The PDK used here is IHP SG13G2 with a modified .lib file: the timing, capacitance and power values were changed, while the .lef, .gds and wire RC files are unchanged. All results below are for the modified .lib, and differ from what the original PDK gives.

<file path="config.mk">
export PLATFORM = ihp-sg13g2
export DESIGN_NAME = gray_seq_ctrl
export DESIGN_NICKNAME = d
export VERILOG_FILES = /design/src/rtl/gray_seq_pkg.sv /design/src/rtl/gray_seq_ctrl_bin2gray.sv /design/src/rtl/gray_seq_ctrl.sv
export SDC_FILE = /design/constraint.sdc
export NUM_CORES = 1
export LEC_CHECK = 0
export ABC_AREA = 0
export BUFFER_PORTS_ARGS = -buffer_cell sg13g2_buf_2
export CORE_AREA = 22 22 85 88
export CTS_CLUSTER_SIZE = 6
export DETAILED_ROUTE_END_ITERATION = 10
export DIE_AREA = 0 0 107 110
export LIB_FILES = /design/modified/sg13g2_stdcell_typ_1p20V_25C.lib
export SYNTH_ARGS = -nofsm -noshare
export SYNTH_HDL_FRONTEND = slang
export SYNTH_SLANG_ARGS = --single-unit
export TNS_END_PERCENT = 1
</file>
<file path="constraint.sdc">
create_clock -name CLK -period 1.7 [get_ports CLK]
set_clock_uncertainty 0.05 [all_clocks]
set_input_delay 0.085 -clock CLK [delete_from_list [all_inputs] [get_ports CLK]]
set_output_delay 0.085 -clock CLK [all_outputs]
set_load 0.005 [all_outputs]
</file>
<file path="src/rtl/gray_seq_pkg.sv">
// Shared constants for the Gray-code sequencer.
// The state encoding and default width live here so the RTL and its users agree on them.
package gray_seq_pkg;
  localparam int DEF_NUM_PIN = 3;

  typedef enum logic [1:0] {
    IDLE = 2'd0,
    RUN  = 2'd1,
    FIN  = 2'd2
  } state_t;
endpackage

</file>
<file path="src/rtl/gray_seq_ctrl_bin2gray.sv">
// Binary to reflected-Gray converter.
// Purely combinational; no handshake of its own.
module Bin2Gray #(
  parameter int NUM_PIN = 3
) (
  input  logic [NUM_PIN:0] bin,
  output logic [NUM_PIN:0] gray
);
  assign gray = bin ^ (bin >> 1);
endmodule

</file>
<file path="src/rtl/gray_seq_ctrl.sv">
// Gray-code sequencer: counts from a loadable start value to LIMIT, offering each value as registered Gray code.
// A new value appears the cycle after each handshake; DONE pulses for one cycle after the terminal handshake.
// GRAY_READY low freezes the offer; defining GRAY_SEQ_DOWN_EN adds a DIR input for counting down.
module gray_seq_ctrl
  import gray_seq_pkg::*;
#(
  parameter int NUM_PIN = DEF_NUM_PIN
) (
  input  logic             CLK,
  input  logic             RST_N,
`ifdef GRAY_SEQ_DOWN_EN
  input  logic             DIR,
`endif
  input  logic             START,
  input  logic             STOP,
  input  logic             LOAD,
  input  logic [NUM_PIN:0] LOAD_BIN,
  input  logic [NUM_PIN:0] LIMIT,
  input  logic             GRAY_READY,
  output logic [NUM_PIN:0] GRAY_OUT,
  output logic             GRAY_VALID,
  output logic [NUM_PIN:0] BIN_OUT,
  output logic             BUSY,
  output logic             DONE
);
  localparam logic [NUM_PIN:0] ONE = {{NUM_PIN{1'b0}}, 1'b1};

  state_t           state, state_nxt;
  logic [NUM_PIN:0] count, count_nxt;
  logic [NUM_PIN:0] gray_q, gray_nxt;
  logic             hs;
  logic             at_limit;

  assign hs       = (state == RUN) && GRAY_READY;
  assign at_limit = (count == LIMIT);

  always_ff @(posedge CLK or negedge RST_N) begin
    if (!RST_N) state <= IDLE;
    else        state <= state_nxt;
  end

  // The terminal handshake wins over a coincident STOP so the run still reports DONE.
  always_comb begin
    state_nxt = state;
    case (state)
      IDLE: if (START) state_nxt = RUN;
      RUN: begin
        if (hs && at_limit) state_nxt = FIN;
        else if (STOP)      state_nxt = IDLE;
      end
      FIN:     state_nxt = IDLE;
      default: state_nxt = IDLE;
    endcase
  end

  always_comb begin
    GRAY_VALID = (state == RUN);
    BUSY       = (state == RUN);
    DONE       = (state == FIN);
  end

  always_comb begin
    count_nxt = count;
    if (state == IDLE && LOAD) begin
      count_nxt = LOAD_BIN;
    end else if (hs && !at_limit) begin
`ifdef GRAY_SEQ_DOWN_EN
      count_nxt = DIR ? (count - ONE) : (count + ONE);
`else
      count_nxt = count + ONE;
`endif
    end
  end

  // Gray is computed from the next count so GRAY_OUT is registered yet always matches BIN_OUT.
  Bin2Gray #(.NUM_PIN(NUM_PIN)) u_bin2gray (
    .bin  (count_nxt),
    .gray (gray_nxt)
  );

  always_ff @(posedge CLK or negedge RST_N) begin
    if (!RST_N) begin
      count  <= '0;
      gray_q <= '0;
    end else begin
      count  <= count_nxt;
      gray_q <= gray_nxt;
    end
  end

  assign BIN_OUT  = count;
  assign GRAY_OUT = gray_q;
endmodule
</file>
<file path="ihp-sg13g2_excerpts/config.mk">
# Some lines of ihp-sg13g2/config.mk
# The design's config.mk overrides what is set with ?=.
export DONT_USE_CELLS += \
sg13g2_lgcp_1 \
sg13g2_sighold \
sg13g2_slgcp_1 \
sg13g2_dfrbp_2
export IO_PLACER_V ?= Metal2
export IO_PLACER_H ?= Metal3
export MIN_ROUTING_LAYER    ?= Metal2
export MAX_ROUTING_LAYER    ?= Metal5
</file>
<file path="ihp-sg13g2_excerpts/tech.lef">
# Some lines of ihp-sg13g2/lef/sg13g2_tech.lef
LAYER Metal1
  TYPE ROUTING ;
  DIRECTION HORIZONTAL ;
  PITCH 0.42 ;
  WIDTH 0.16 ;
END Metal1
LAYER Metal2
  TYPE ROUTING ;
  DIRECTION VERTICAL ;
  PITCH 0.48 ;
  WIDTH 0.20 ;
END Metal2
LAYER Metal3
  TYPE ROUTING ;
  DIRECTION HORIZONTAL ;
  PITCH 0.42 ;
  WIDTH 0.20 ;
END Metal3
LAYER Metal4
  TYPE ROUTING ;
  DIRECTION VERTICAL ;
  PITCH 0.48 ;
  WIDTH 0.20 ;
END Metal4
LAYER Metal5
  TYPE ROUTING ;
  DIRECTION HORIZONTAL ;
  PITCH 0.42 ;
  WIDTH 0.20 ;
END Metal5
# Some lines of ihp-sg13g2/lef/sg13g2_stdcell.lef
SITE CoreSite
  CLASS CORE ;
  SIZE 0.48 BY 3.78 ;
END CoreSite
</file>
<file path="ihp-sg13g2_excerpts/setRC.tcl">
# Some lines of ihp-sg13g2/setRC.tcl
# kohm/um and pF/um, for estimates until the routed wires are extracted.
set_layer_rc -layer Metal2 -resistance 2.53519E-03 -capacitance 1.69121E-04
set_layer_rc -layer Metal3 -resistance 1.54329E-03 -capacitance 1.82832E-04
set_layer_rc -layer Metal4 -resistance 6.31424E-04 -capacitance 1.66454E-04
set_layer_rc -layer Metal5 -resistance 6.84051E-04 -capacitance 8.57431E-05
set_wire_rc -signal -resistance 2.07259E-03 -capacitance 1.73072E-04
set_wire_rc -clock -resistance 2.48603E-03 -capacitance 1.44812E-04
</file>
<file path="ihp-sg13g2_excerpts/modified/cells.lib">
/* Modified .lib (not the original IHP SG13G2 values) */
/* Excerpt of the modified library that the flow read. It holds, for a selection of cell families,
   the type with the most total area after synthesis of the first run. Some cells of the worst setup
   path after synthesis of the first run are included. Delay tables are given for some arcs of that
   path, cut to the rows and columns near its slews and loads. Of an arc's conditions, only those
   that set its delay on the path are kept. Further tables are examples, with their first few index
   points only. Other cells, attributes and tables are omitted. */
/* /design/modified/sg13g2_stdcell_typ_1p20V_25C.lib (modified) */
library (sg13g2_stdcell_typ_1p20V_25C) {
  delay_model : table_lookup;
  capacitive_load_unit (1,pf);
  leakage_power_unit : "1pW";
  time_unit : "1ns";
  voltage_unit : "1V";
  input_threshold_pct_fall : 50;
  input_threshold_pct_rise : 50;
  nom_voltage : 1.2;
  output_threshold_pct_fall : 50;
  output_threshold_pct_rise : 50;
  slew_lower_threshold_pct_fall : 20;
  slew_lower_threshold_pct_rise : 20;
  slew_upper_threshold_pct_fall : 80;
  slew_upper_threshold_pct_rise : 80;
  power_lut_template (POWER_7x7ds1) {
    variable_1 : input_transition_time;
    variable_2 : total_output_net_capacitance;
  }
  lu_table_template (TIMING_DELAY_7x7ds1) {
    variable_1 : input_net_transition;
    variable_2 : total_output_net_capacitance;
  }
  power_lut_template (passive_POWER_7x1ds1) {
    variable_1 : input_transition_time;
  }
  cell (sg13g2_a21oi_1) {
    area : 9.072;
    cell_leakage_power : 225.52;
    pin (Y) {
      direction : "output";
      function : "!((A1*A2)+B1)";
      max_capacitance : 0.3;
      internal_power () {
        related_pin : "B1";
        rise_power (POWER_7x7ds1) {
          index_1 ("0.0186, 0.0966");
          index_2 ("0.001, 0.0234");
          values ( \
            "0.00187406, 0.00224798", \
            "0.00182439, 0.00204001" \
          );
        }
      }
    }
    pin (A1) {
      direction : "input";
      capacitance : 0.00259197;
    }
    pin (A2) {
      direction : "input";
      capacitance : 0.00262256;
    }
    pin (B1) {
      direction : "input";
      capacitance : 0.00247533;
    }
  }
  cell (sg13g2_a221oi_1) {
    area : 14.5152;
    pin (Y) {
      direction : "output";
      function : "!((A1*A2)+(B1*B2)+C1)";
      max_capacitance : 0.3;
      timing () {
        related_pin : "A1";
        timing_sense : negative_unate;
        timing_type : combinational;
        when : "(A2 * B1 * !B2 * !C1)";
        cell_rise (TIMING_DELAY_7x7ds1) {
          index_1 ("0.174, 0.3294");
          index_2 ("0.001, 0.0234, 0.039");
          values ( \
            "0.0959828, 0.223667, 0.309355", \
            "0.113497, 0.24921, 0.336031" \
          );
        }
      }
    }
    pin (A1) {
      direction : "input";
      capacitance : 0.00255123;
    }
    pin (A2) {
      direction : "input";
      capacitance : 0.00258212;
    }
    pin (B1) {
      direction : "input";
      capacitance : 0.0025151;
    }
    pin (B2) {
      direction : "input";
      capacitance : 0.00259771;
    }
    pin (C1) {
      direction : "input";
      capacitance : 0.00245607;
    }
  }
  cell (sg13g2_and2_1) {
    area : 9.072;
    cell_leakage_power : 227.056;
    pin (X) {
      direction : "output";
      function : "(A*B)";
      max_capacitance : 0.3;
      timing () {
        related_pin : "A";
        timing_sense : positive_unate;
        timing_type : combinational;
        cell_rise (TIMING_DELAY_7x7ds1) {
          index_1 ("0.0186, 0.0966");
          index_2 ("0.001, 0.0234, 0.039");
          values ( \
            "0.0669605, 0.136433, 0.180573", \
            "0.0994721, 0.169927, 0.213991" \
          );
        }
      }
    }
    pin (A) {
      direction : "input";
      capacitance : 0.0030765;
    }
    pin (B) {
      direction : "input";
      capacitance : 0.00306871;
    }
  }
  cell (sg13g2_buf_1) {
    area : 7.2576;
    cell_leakage_power : 178.714;
    pin (X) {
      direction : "output";
      function : "A";
      max_capacitance : 0.3;
      timing () {
        related_pin : "A";
        timing_sense : positive_unate;
        timing_type : combinational;
        cell_rise (TIMING_DELAY_7x7ds1) {
          index_1 ("0.0186, 0.0966, 0.174");
          index_2 ("0.001, 0.0234, 0.039");
          values ( \
            "0.0328026, 0.0761079, 0.104868", \
            "0.054763, 0.0984905, 0.127298", \
            "0.0685001, 0.112714, 0.141466" \
          );
        }
      }
    }
    pin (A) {
      direction : "input";
      capacitance : 0.00228602;
    }
  }
  cell (sg13g2_dfrbpq_1) {
    area : 48.9888;
    cell_leakage_power : 867.877;
    pin (Q) {
      direction : "output";
      function : "IQ";
      max_capacitance : 0.3;
      timing () {
        related_pin : "CLK";
        timing_sense : non_unate;
        timing_type : rising_edge;
        cell_rise (TIMING_DELAY_7x7ds1) {
          index_1 ("0.0186, 0.0966, 0.174");
          index_2 ("0.0234, 0.039");
          values ( \
            "0.232634, 0.278116", \
            "0.272687, 0.318291", \
            "0.299513, 0.345105" \
          );
        }
      }
    }
    pin (CLK) {
      direction : "input";
      capacitance : 0.00312974;
      internal_power () {
        rise_power (passive_POWER_7x1ds1) {
          index_1 ("0.0186, 0.0966, 0.174");
          values ( \
            "0.00950025, 0.00916803, 0.00919073" \
          );
        }
      }
    }
    pin (D) {
      direction : "input";
      capacitance : 0.00160417;
    }
    pin (RESET_B) {
      direction : "input";
      capacitance : 0.00574793;
    }
    ff (IQ,IQN) {
      clear : "RESET_B'";
      clocked_on : "CLK";
      next_state : "D";
    }
  }
  cell (sg13g2_inv_1) {
    area : 5.4432;
    cell_leakage_power : 115.926;
    pin (Y) {
      direction : "output";
      function : "!(A)";
      max_capacitance : 0.3;
      timing () {
        related_pin : "A";
        timing_sense : negative_unate;
        timing_type : combinational;
        cell_rise (TIMING_DELAY_7x7ds1) {
          index_1 ("0.0186, 0.0966");
          index_2 ("0.001, 0.0234, 0.039");
          values ( \
            "0.0230325, 0.0950845, 0.143513", \
            "0.0446134, 0.142664, 0.193023" \
          );
        }
      }
    }
    pin (A) {
      direction : "input";
      capacitance : 0.0026954;
    }
  }
  cell (sg13g2_mux2_1) {
    area : 18.144;
    cell_leakage_power : 371.972;
    pin (X) {
      direction : "output";
      function : "(!S*A0)+(S*A1)";
      max_capacitance : 0.3;
      timing () {
        related_pin : "A1";
        timing_sense : positive_unate;
        timing_type : combinational;
        cell_rise (TIMING_DELAY_7x7ds1) {
          index_1 ("0.0186, 0.0966");
          index_2 ("0.001, 0.0234");
          values ( \
            "0.0724977, 0.144238", \
            "0.104742, 0.178087" \
          );
        }
      }
    }
    pin (A0) {
      direction : "input";
      capacitance : 0.00272494;
    }
    pin (A1) {
      direction : "input";
      capacitance : 0.00282692;
    }
    pin (S) {
      direction : "input";
      capacitance : 0.0049493;
    }
  }
  cell (sg13g2_nand3_1) {
    area : 9.072;
    cell_leakage_power : 166.523;
    pin (Y) {
      direction : "output";
      function : "!(A*B*C)";
      max_capacitance : 0.3;
    }
    pin (A) {
      direction : "input";
      capacitance : 0.00311015;
    }
    pin (B) {
      direction : "input";
      capacitance : 0.00325025;
    }
    pin (C) {
      direction : "input";
      capacitance : 0.0032175;
    }
  }
  cell (sg13g2_nand4_1) {
    area : 10.8864;
    pin (Y) {
      direction : "output";
      function : "!(A*B*C*D)";
      max_capacitance : 0.3;
      timing () {
        related_pin : "D";
        timing_sense : negative_unate;
        timing_type : combinational;
        cell_fall (TIMING_DELAY_7x7ds1) {
          index_1 ("0.0966, 0.174");
          index_2 ("0.001, 0.0234, 0.039");
          values ( \
            "0.104442, 0.278386, 0.396379", \
            "0.12144, 0.300899, 0.419409" \
          );
        }
      }
    }
    pin (A) {
      direction : "input";
      capacitance : 0.00310071;
    }
    pin (B) {
      direction : "input";
      capacitance : 0.00325117;
    }
    pin (C) {
      direction : "input";
      capacitance : 0.0032714;
    }
    pin (D) {
      direction : "input";
      capacitance : 0.00323929;
    }
  }
  cell (sg13g2_nor2_1) {
    area : 7.2576;
    cell_leakage_power : 113.605;
    pin (Y) {
      direction : "output";
      function : "!(A+B)";
      max_capacitance : 0.3;
      timing () {
        related_pin : "A";
        timing_sense : negative_unate;
        timing_type : combinational;
        cell_rise (TIMING_DELAY_7x7ds1) {
          index_1 ("0.0186, 0.0966");
          index_2 ("0.001, 0.0234");
          values ( \
            "0.0352362, 0.14525", \
            "0.0551129, 0.171394" \
          );
        }
      }
    }
    pin (A) {
      direction : "input";
      capacitance : 0.00282783;
    }
    pin (B) {
      direction : "input";
      capacitance : 0.00271473;
    }
  }
  cell (sg13g2_o21ai_1) {
    area : 9.072;
    cell_leakage_power : 274.809;
    pin (Y) {
      direction : "output";
      function : "!((A1+A2)*B1)";
      max_capacitance : 0.3;
      timing () {
        related_pin : "A1";
        timing_sense : negative_unate;
        timing_type : combinational;
        cell_rise (TIMING_DELAY_7x7ds1) {
          index_1 ("0.0186, 0.0966, 0.174");
          index_2 ("0.001, 0.0234, 0.039");
          values ( \
            "0.0748625, 0.250462, 0.370702", \
            "0.10679, 0.286756, 0.407313", \
            "0.12755, 0.317817, 0.438815" \
          );
        }
      }
    }
    pin (A1) {
      direction : "input";
      capacitance : 0.00320297;
    }
    pin (A2) {
      direction : "input";
      capacitance : 0.00317357;
    }
    pin (B1) {
      direction : "input";
      capacitance : 0.00304915;
    }
  }
  cell (sg13g2_or4_1) {
    area : 14.5152;
    cell_leakage_power : 317.719;
    pin (X) {
      direction : "output";
      function : "(A+B+C+D)";
      max_capacitance : 0.3;
      timing () {
        related_pin : "A";
        timing_sense : positive_unate;
        timing_type : combinational;
        cell_rise (TIMING_DELAY_7x7ds1) {
          index_1 ("0.0186, 0.0966");
          index_2 ("0.001, 0.0234, 0.039");
          values ( \
            "0.06755, 0.137191, 0.181376", \
            "0.11063, 0.180118, 0.224318" \
          );
        }
      }
    }
    pin (A) {
      direction : "input";
      capacitance : 0.00310542;
    }
    pin (B) {
      direction : "input";
      capacitance : 0.00299658;
    }
    pin (C) {
      direction : "input";
      capacitance : 0.00295727;
    }
    pin (D) {
      direction : "input";
      capacitance : 0.00285875;
    }
  }
  cell (sg13g2_xnor2_1) {
    area : 14.5152;
    pin (Y) {
      direction : "output";
      function : "!(A^B)";
      max_capacitance : 0.3;
      timing () {
        related_pin : "A";
        timing_sense : non_unate;
        timing_type : combinational;
        cell_rise (TIMING_DELAY_7x7ds1) {
          index_1 ("0.0966, 0.174");
          index_2 ("0.001, 0.0234");
          values ( \
            "0.0819378, 0.218583", \
            "0.0990472, 0.246367" \
          );
        }
      }
    }
    pin (A) {
      direction : "input";
      capacitance : 0.00460987;
    }
    pin (B) {
      direction : "input";
      capacitance : 0.00417241;
    }
  }
  cell (sg13g2_xor2_1) {
    area : 14.5152;
    cell_leakage_power : 273.529;
    pin (X) {
      direction : "output";
      function : "(A^B)";
      max_capacitance : 0.3;
      internal_power () {
        related_pin : "B";
        rise_power (POWER_7x7ds1) {
          index_1 ("0.0186, 0.0966");
          index_2 ("0.001, 0.0234");
          values ( \
            "0.00935115, 0.00880016", \
            "0.0084341, 0.00836105" \
          );
        }
      }
    }
    pin (A) {
      direction : "input";
      capacitance : 0.00471112;
    }
    pin (B) {
      direction : "input";
      capacitance : 0.0042112;
    }
  }
}
</file>
The following results are with the modified .lib, not the original.
Use of the excerpt's cells after synthesis of the first run
Cells by type: dfrbpq_1 (count 9, total area 440.9 um^2); a21oi_1 (count 10, total area 90.7 um^2); xor2_1 (count 6, total area 87.1 um^2); nand3_1 (count 8, total area 72.6 um^2); a221oi_1 (count 4, total area 58.1 um^2); xnor2_1 (count 4, total area 58.1 um^2); and2_1 (count 5, total area 45.4 um^2); o21ai_1 (count 5, total area 45.4 um^2); nand4_1 (count 4, total area 43.5 um^2); nor2_1 (count 5, total area 36.3 um^2); buf_1 (count 3, total area 21.8 um^2); inv_1 (count 4, total area 21.8 um^2); mux2_1 (count 1, total area 18.1 um^2); or4_1 (count 1, total area 14.5 um^2); other types (6) (count 18, total area 163.3 um^2); all cells (count 87, total area 1217.5 um^2).

Worst setup path after synthesis of the first run, arc by arc
No wires, ideal clock.

Kind: reg-to-reg. Launch clock arrival: 0.0000 ns.

Arcs: dfrbpq_1 (pins CLK -> Q, edge in and out rise -> rise, input transition 0.0000 ns, load capacitance 0.0288 pF, arc delay 0.2390 ns, output arrival 0.2390 ns); xnor2_1 (pins A -> Y, edge in and out rise -> rise, input transition 0.1312 ns, load capacitance 0.0129 pF, arc delay 0.1649 ns, output arrival 0.4038 ns); nand4_1 (pins D -> Y, edge in and out rise -> fall, input transition 0.1425 ns, load capacitance 0.0182 pF, arc delay 0.2508 ns, output arrival 0.6546 ns); a221oi_1 (pins A1 -> Y, edge in and out fall -> rise, input transition 0.2246 ns, load capacitance 0.0029 pF, arc delay 0.1126 ns, output arrival 0.7672 ns); mux2_1 (pins A1 -> X, edge in and out rise -> rise, input transition 0.0657 ns, load capacitance 0.0016 pF, arc delay 0.0939 ns, output arrival 0.8610 ns).

Arrival time: 0.8610 ns. Data required time: 1.5258 ns. Setup slack: 0.6648 ns.

The following results are with the modified .lib, not the original.
==> results of run 1 <==
-- per-layer routing --
metal   share of wire, %  GRT usage, %  routed length [um]  up-vias
Metal5                 0             0                   0        -
Metal3                45          5.48                1330       14
Metal2                54          9.15                1600      325
Metal4               1.7             0                  52        0
Metal1                 -             -                   -      371
-- worst max-delay path: cells and delay by family, from the launching register on --
| kind | cells | cell delay (ns) |
|---|---|---|
| xor gates and xnor gates | 1 | 0.19 |
| DFF | 1 | 0.29 |
| and+or+nand+nor | 3 | 0.53 |
-- metrics by stage --
stage                     total power, mW  hold slack, ns  worst slack, ns  instances
after floorplan                     0.660           0.123            0.665         87
after global routing                0.965          0.0660            0.362        115
after detailed placement            0.811           0.180            0.524        111
after global placement              0.805           0.172            0.556        111
after CTS                           0.907          0.0630            0.494        115
final                               0.899          0.0644            0.497        115
-- worst paths after layout --
path                            start  depth (start not counted)  slack [ns]          end
hold / removal                  START                          3        0.06     state[0]
setup reg to reg           BIN_OUT[1]                          4        0.50  GRAY_OUT[2]
hold reg to reg              state[1]                          1        0.24     state[0]
min in group asynchronous       RST_N                          1        0.07     state[0]
setup / recovery           BIN_OUT[1]                          4        0.50  GRAY_OUT[2]
max in group asynchronous       RST_N                          2        1.30   BIN_OUT[3]
-- final cells by class --
cell class / count / area share (%)
Multi-Input combinational cell: 71 / 49.6
Timing Repair Buffer: 27 / 16.2
Clock buffer: 4 / 2.83
Sequential cell: 9 / 29.9
Inverter: 4 / 1.47
-- registers in the layout, indices dropped and copies added (netlist names) --
register  cells
BIN_OUT       4
GRAY_OUT      3
state         2
-- cell families (layout without fill, tap and decap cells) --
kind of cell           count (synthesis)  count (layout)  synth area share (%)
XOR/XNOR                              10              10                  11.9
multiplexers                           1               1                  1.49
AO/OA/AOI/OAI                         19              19                  15.9
flip-flops                             9               9                  36.2
buffers and inverters                  7              35                  3.58
AND/OR/NAND/NOR                       41              41                  30.8
-- placed cells by master (no fill, tap or decap), drive strengths merged --
cell type   n
buf        31
a21oi      10
dfrbpq      9
nand3       8
nand2b      6
xor2        6
nor2        5
and2        5
nand2       5
o21ai       5
inv         4
xnor2       4
nand4       4
nor2b       4
a221oi      4
nand3b      1
and4        1
or2         1
mux2        1
or4         1
-- report_power, final --
| part | switching (mW) | total [mW] | internal (mW) |
|---|---|---|---|
| logic | 0.209 | 0.390 | 0.180 |
| clock network | 0.0507 | 0.0920 | 0.0411 |
| registers | 0.0676 | 0.418 | 0.350 |
==> run summary, run 1 <==
Max-cap violations -> 0
Core box area -> 4040 um^2
Max-fanout violation count -> 0
Area Growth Syn to Fin -> 21.3%
Total gr overflow -> 0
Crit-path most repeated cell -> nand4_1
Sequential share of the synthesized area -> 36.2%
Static leakage -> 231 nW
Routed WL -> 2990 um
Most common cell in the netlist -> a21oi_1
Share of post-route cells with drive strength above 1 -> 24.3%
Syn avg cell area -> 14.0 um^2
Crit-path cells -> xnor2_1, nand4_1, nand4_1, nand3_1
Post-route ant nets -> 0
Post-CTS setup buffer count -> 0
First-pass GRT wire length -> 4570 um
Post-DR wirelength/cell -> 26.0 um
Clk pin slew, worst setup/hold paths -> 0.04 ns
Crit path kind -> reg2reg
Synth Instances -> 87
DR vias -> 710
Final hold violations -> 0
Num ports -> 25
DRT iter0 DRCs -> 60
# rows -> 17
Port buffer count -> 24
Maximum VDD drop -> 2.06 mV
CP startpoint kind -> flop
Skew-Pair Late Insertion Delay -> 0.11 ns
DR vias/cell -> 6.17
Final instance area -> 1480 um^2
Final setup viols -> 0
Post-synth cell types -> 20
Ys Warns -> 1
Cts hold-fix bufs -> 0
Initial cell density of the core -> 30.1%
Antenna violations before repair -> 0
Multi-input logic area -> 733 um^2
Dpl cell area -> 1440 um^2
Synthesized cell area -> 1220 um^2
CTS tree -> done
Slew HR -> 88.5%
RSZ-0062 raised after global routing -> no
Vias in the first global route -> 740
Synth top area share -> 36.2%
Tap Cells -> 0
Cells resized by post-CTS repair -> 0
DRC -> 0
Final nets -> 130
Synth Flop Type -> dfrbpq_1
CP max FO -> 8
Worst hold path class -> in2reg
Ant diodes -> 0
Outcome -> finished, final reports clean
Synth cell count leaders -> 10 x a21oi_1, 9 x dfrbpq_1, 8 x nand3_1, 6 x nand2b_1, 6 x xor2_1
PD cells -> 609 nW/um^2
Die height -> 110 um
RD Place Congestion -> 0.492
CTS Sinks -> 9
Post-synth top area cell -> dfrbpq_1
Final clock period utilization by the worst path -> 70.8%
Post-Route Utilization -> 36.6%
Die Area -> 11800 um^2
H-tree levels -> 1
CP Capture Type -> flop
Worst-Margin Slew -> 0.290 ns
Detailed placer's ending HPWL -> 2490 um
Register area -> 441 um^2
Net Count, Synth -> 101
Slowest cell delay on critical path -> 0.31 ns
Critical Path RT -> 1.62 ns
1st-pass router iterations -> 4
Clock Path Buffers -> 2
Fill count -> 282
Die Wd -> 107 um
Fin crit period -> 1.20 ns
Cts bufs inserted -> 3
Fmax -> 0.831 GHz
CTS root buffer -> buf_2
GR Util All Layers -> 3.56%
Final Max Slew Viols -> 0
Setup TNS -> 0 ns
CP max stage cell -> nand4_1
CP arrival -> 1.12 ns
Yosys reg bits -> 9
Largest net degree at the start of global routing -> 9
Synth area leaders -> dfrbpq_1 36%, a21oi_1 7.5%, xor2_1 7.2%
(Power assumes the default switching activity.)
==> run 2, diff against run 1 <==
clock period = 1.1 ns   (was 1.7 ns; I/O delays follow)
The following results are with the modified .lib, not the original.
==> run 2 against run 1 <==
Compared with the run above: sequential share of layout area decreased by 1.1 points; via count increased by 2.4%; die area unchanged; clock-buffer cell count unchanged; fmax increased by 23%; hold slack got worse by 0.032 ns; sequential power increased by 42%; wire length decreased by 3.7%; power increased by 57%; non-clock buffer count increased by 7; highest routed layer unchanged.
==> run summary, run 2 (synthesis gave the netlist of run 1 again) <==
Cts hold-fix bufs -> 0 (unchanged)
Clock power frac -> 10.2% (about the same)
Tap Cells -> 0 (unchanged)
Post-DR wirelength/cell -> 23.6 um (was 26.0 um)
Max reg flops -> 4 (unchanged)
Die Wd -> 107 um (unchanged)
CTS tree -> done (unchanged)
Initial cell density of the core -> 30.1% (unchanged)
Ant diodes -> 0 (unchanged)
P_sw -> 0.512 mW (was 0.328 mW)
CTS root buffer -> buf_2 (unchanged)
Clock Path Buffers -> 2 (unchanged)
CTS Sinks -> 9 (unchanged)
Reg2Reg Setup Slack -> 0.12 ns (was 0.50 ns)
DR vias -> 727 (was 710)
Routed WL -> 2880 um (was 2990 um)
Total power -> 1.41 mW (was 0.899 mW)
Final clock period utilization by the worst path -> 89.1% (was 70.8%)
Most frequent cells in the layout -> 27 x buf_2, 10 x a21oi_1, 9 x dfrbpq_1, 9 x buf_1, 8 x nand3_1 (was 27 x buf_2, 10 x a21oi_1, 9 x dfrbpq_1)
CP Capture Type -> flop (unchanged)
Cts bufs inserted -> 3 (unchanged)
DRC -> 0 (unchanged)
Worst-Margin Slew -> 0.205 ns (was 0.290 ns)
CP arrival -> 0.92 ns (was 1.12 ns)
Final setup viols -> 0 (unchanged)
PD cells -> 921 nW/um^2 (was 609 nW/um^2)
Detailed placer's ending HPWL -> 2410 um (was 2490 um)
Setup TNS -> 0 ns (unchanged)
Slew HR -> 91.8% (was 88.5%)
# rows -> 17 (unchanged)
Die Area -> 11800 um^2 (unchanged)
Cells resized by post-CTS repair -> 0 (unchanged)
Num ports -> 25 (unchanged)
DR vias/cell -> 5.96 (was 6.17)
Post-route ant nets -> 0 (unchanged)
Vias in the first global route -> 722 (was 740)
RSZ-0062 raised after global routing -> no (unchanged)
1st-pass router iterations -> 4 (unchanged)
Final Max Slew Viols -> 0 (unchanged)
Largest net degree at the start of global routing -> 8 (was 9)
Fmax -> 1.02 GHz (was 0.831 GHz)
H-tree levels -> 1 (unchanged)
CP max FO -> 6 (was 8)
Comb pwr share -> 47.8% (was 43.3%)
RD Place Congestion -> 0.492 (about the same)
Clk pin slew, worst setup/hold paths -> 0.04 ns (about the same)
Worst hold path class -> in2reg (unchanged)
DRT iter0 DRCs -> 43 (was 60)
Final hold violations -> 0 (unchanged)
Skew-Pair Late Insertion Delay -> 0.11 ns (about the same)
Port buffer count -> 24 (unchanged)
Core box area -> 4040 um^2 (unchanged)
Antenna violations before repair -> 0 (unchanged)
Total gr overflow -> 0 (unchanged)
Switching portion of total power -> 36.2% (was 36.4%)
CP startpoint kind -> flop (unchanged)
Max-cap violations -> 0 (unchanged)
Sequential fraction of design power -> 42.0% (was 46.5%)
Max-fanout violation count -> 0 (unchanged)
Post-CTS setup buffer count -> 0 (unchanged)
Die height -> 110 um (unchanged)
Crit path kind -> reg2reg (unchanged)
Critical Path RT -> 1.04 ns (was 1.62 ns)
Static leakage -> 228 nW (was 231 nW)
Area Growth Syn to Fin -> 26.1% (was 21.3%)
Internal -> 0.902 mW (was 0.572 mW)
Commonest non-fill, non-tap cell in the layout -> buf_2 (unchanged)
Outcome -> finished, final reports clean (unchanged)
Final nets -> 137 (was 130)
Share of post-route cells with drive strength above 1 -> 23.8% (was 24.3%)
Fin crit period -> 0.980 ns (was 1.20 ns)
GR Util All Layers -> 3.37% (was 3.56%)
Maximum VDD drop -> 2.63 mV (was 2.06 mV)
First-pass GRT wire length -> 4370 um (was 4570 um)
run 2: changes by cell type in the layout (fill, tap and decap cells not counted), sizes merged:
cell / previous run / this run
buf: 31 / 38
run 2: path summary, 6_finish.rpt:
| path | cells past startpoint | from | to |
|---|---|---|---|
| min | 3 | START | state[0] |
| min reg2reg | 2 | state[1] | state[0] |
| min in group asynchronous | 1 | RST_N | state[0] |
| max | 5 | BIN_OUT[3] | state[0] |
| max in group asynchronous | 2 | RST_N | BIN_OUT[3] |
| max reg2reg | 5 | BIN_OUT[3] | state[0] |
run 2: power groups by stage:
| stage | registers (mW) | clock network (mW) | logic (mW) |
|---|---|---|---|
| 2_1_floorplan | 0.625 | 0 | 0.395 |
| 3_3_place_gp | 0.600 | 0 | 0.672 |
| 3_5_place_dp | 0.600 | 0 | 0.677 |
| 4_1_cts | 0.597 | 0.142 | 0.681 |
| 5_1_grt | 0.603 | 0.150 | 0.770 |
| 6_report | 0.595 | 0.144 | 0.676 |
run 2: worst max-delay path, stage by stage (launching register included):
cell and delay (ns):
dfrbpq_1 0.22, buf_1 0.11, xor2_1 0.10, or4_1 0.23, o21ai_1 0.10, a21oi_1 0.05
run 2: per-stage QoR:
step                      area [um^2]  hold WS [ns]  worst slack, ns  std cells  util (%)
after CTS                        1510        0.0321           0.0603        120      37.4
final                            1530        0.0319            0.120        122      38.0
after global routing             1530        0.0411           0.0557        122      38.0
after floorplan                  1220        0.0931           0.0648         87         -
after detailed placement         1470         0.147           0.0763        116      36.4
after global placement           1470         0.143           0.0857        116      36.4
run 2: cell type report:
| type | instances | area [um^2] |
|---|---|---|
| repair buffers | 34 | 298 |
| clock buffers | 4 | 41.7 |
| inverters | 4 | 21.8 |
| fillers | 279 | 2510 |
| multi-input cells | 71 | 733 |
| flip-flops and latches | 9 | 441 |
run 2: metal layers:
metal / vias to the layer above / GRT usage (%) / wire length (um)
Metal1: 384 / - / -
Metal2: 335 / 8.70 / 1530
Metal3: 8 / 5.16 / 1310
Metal4: 0 / 0 / 42
Metal5: - / 0 / 0
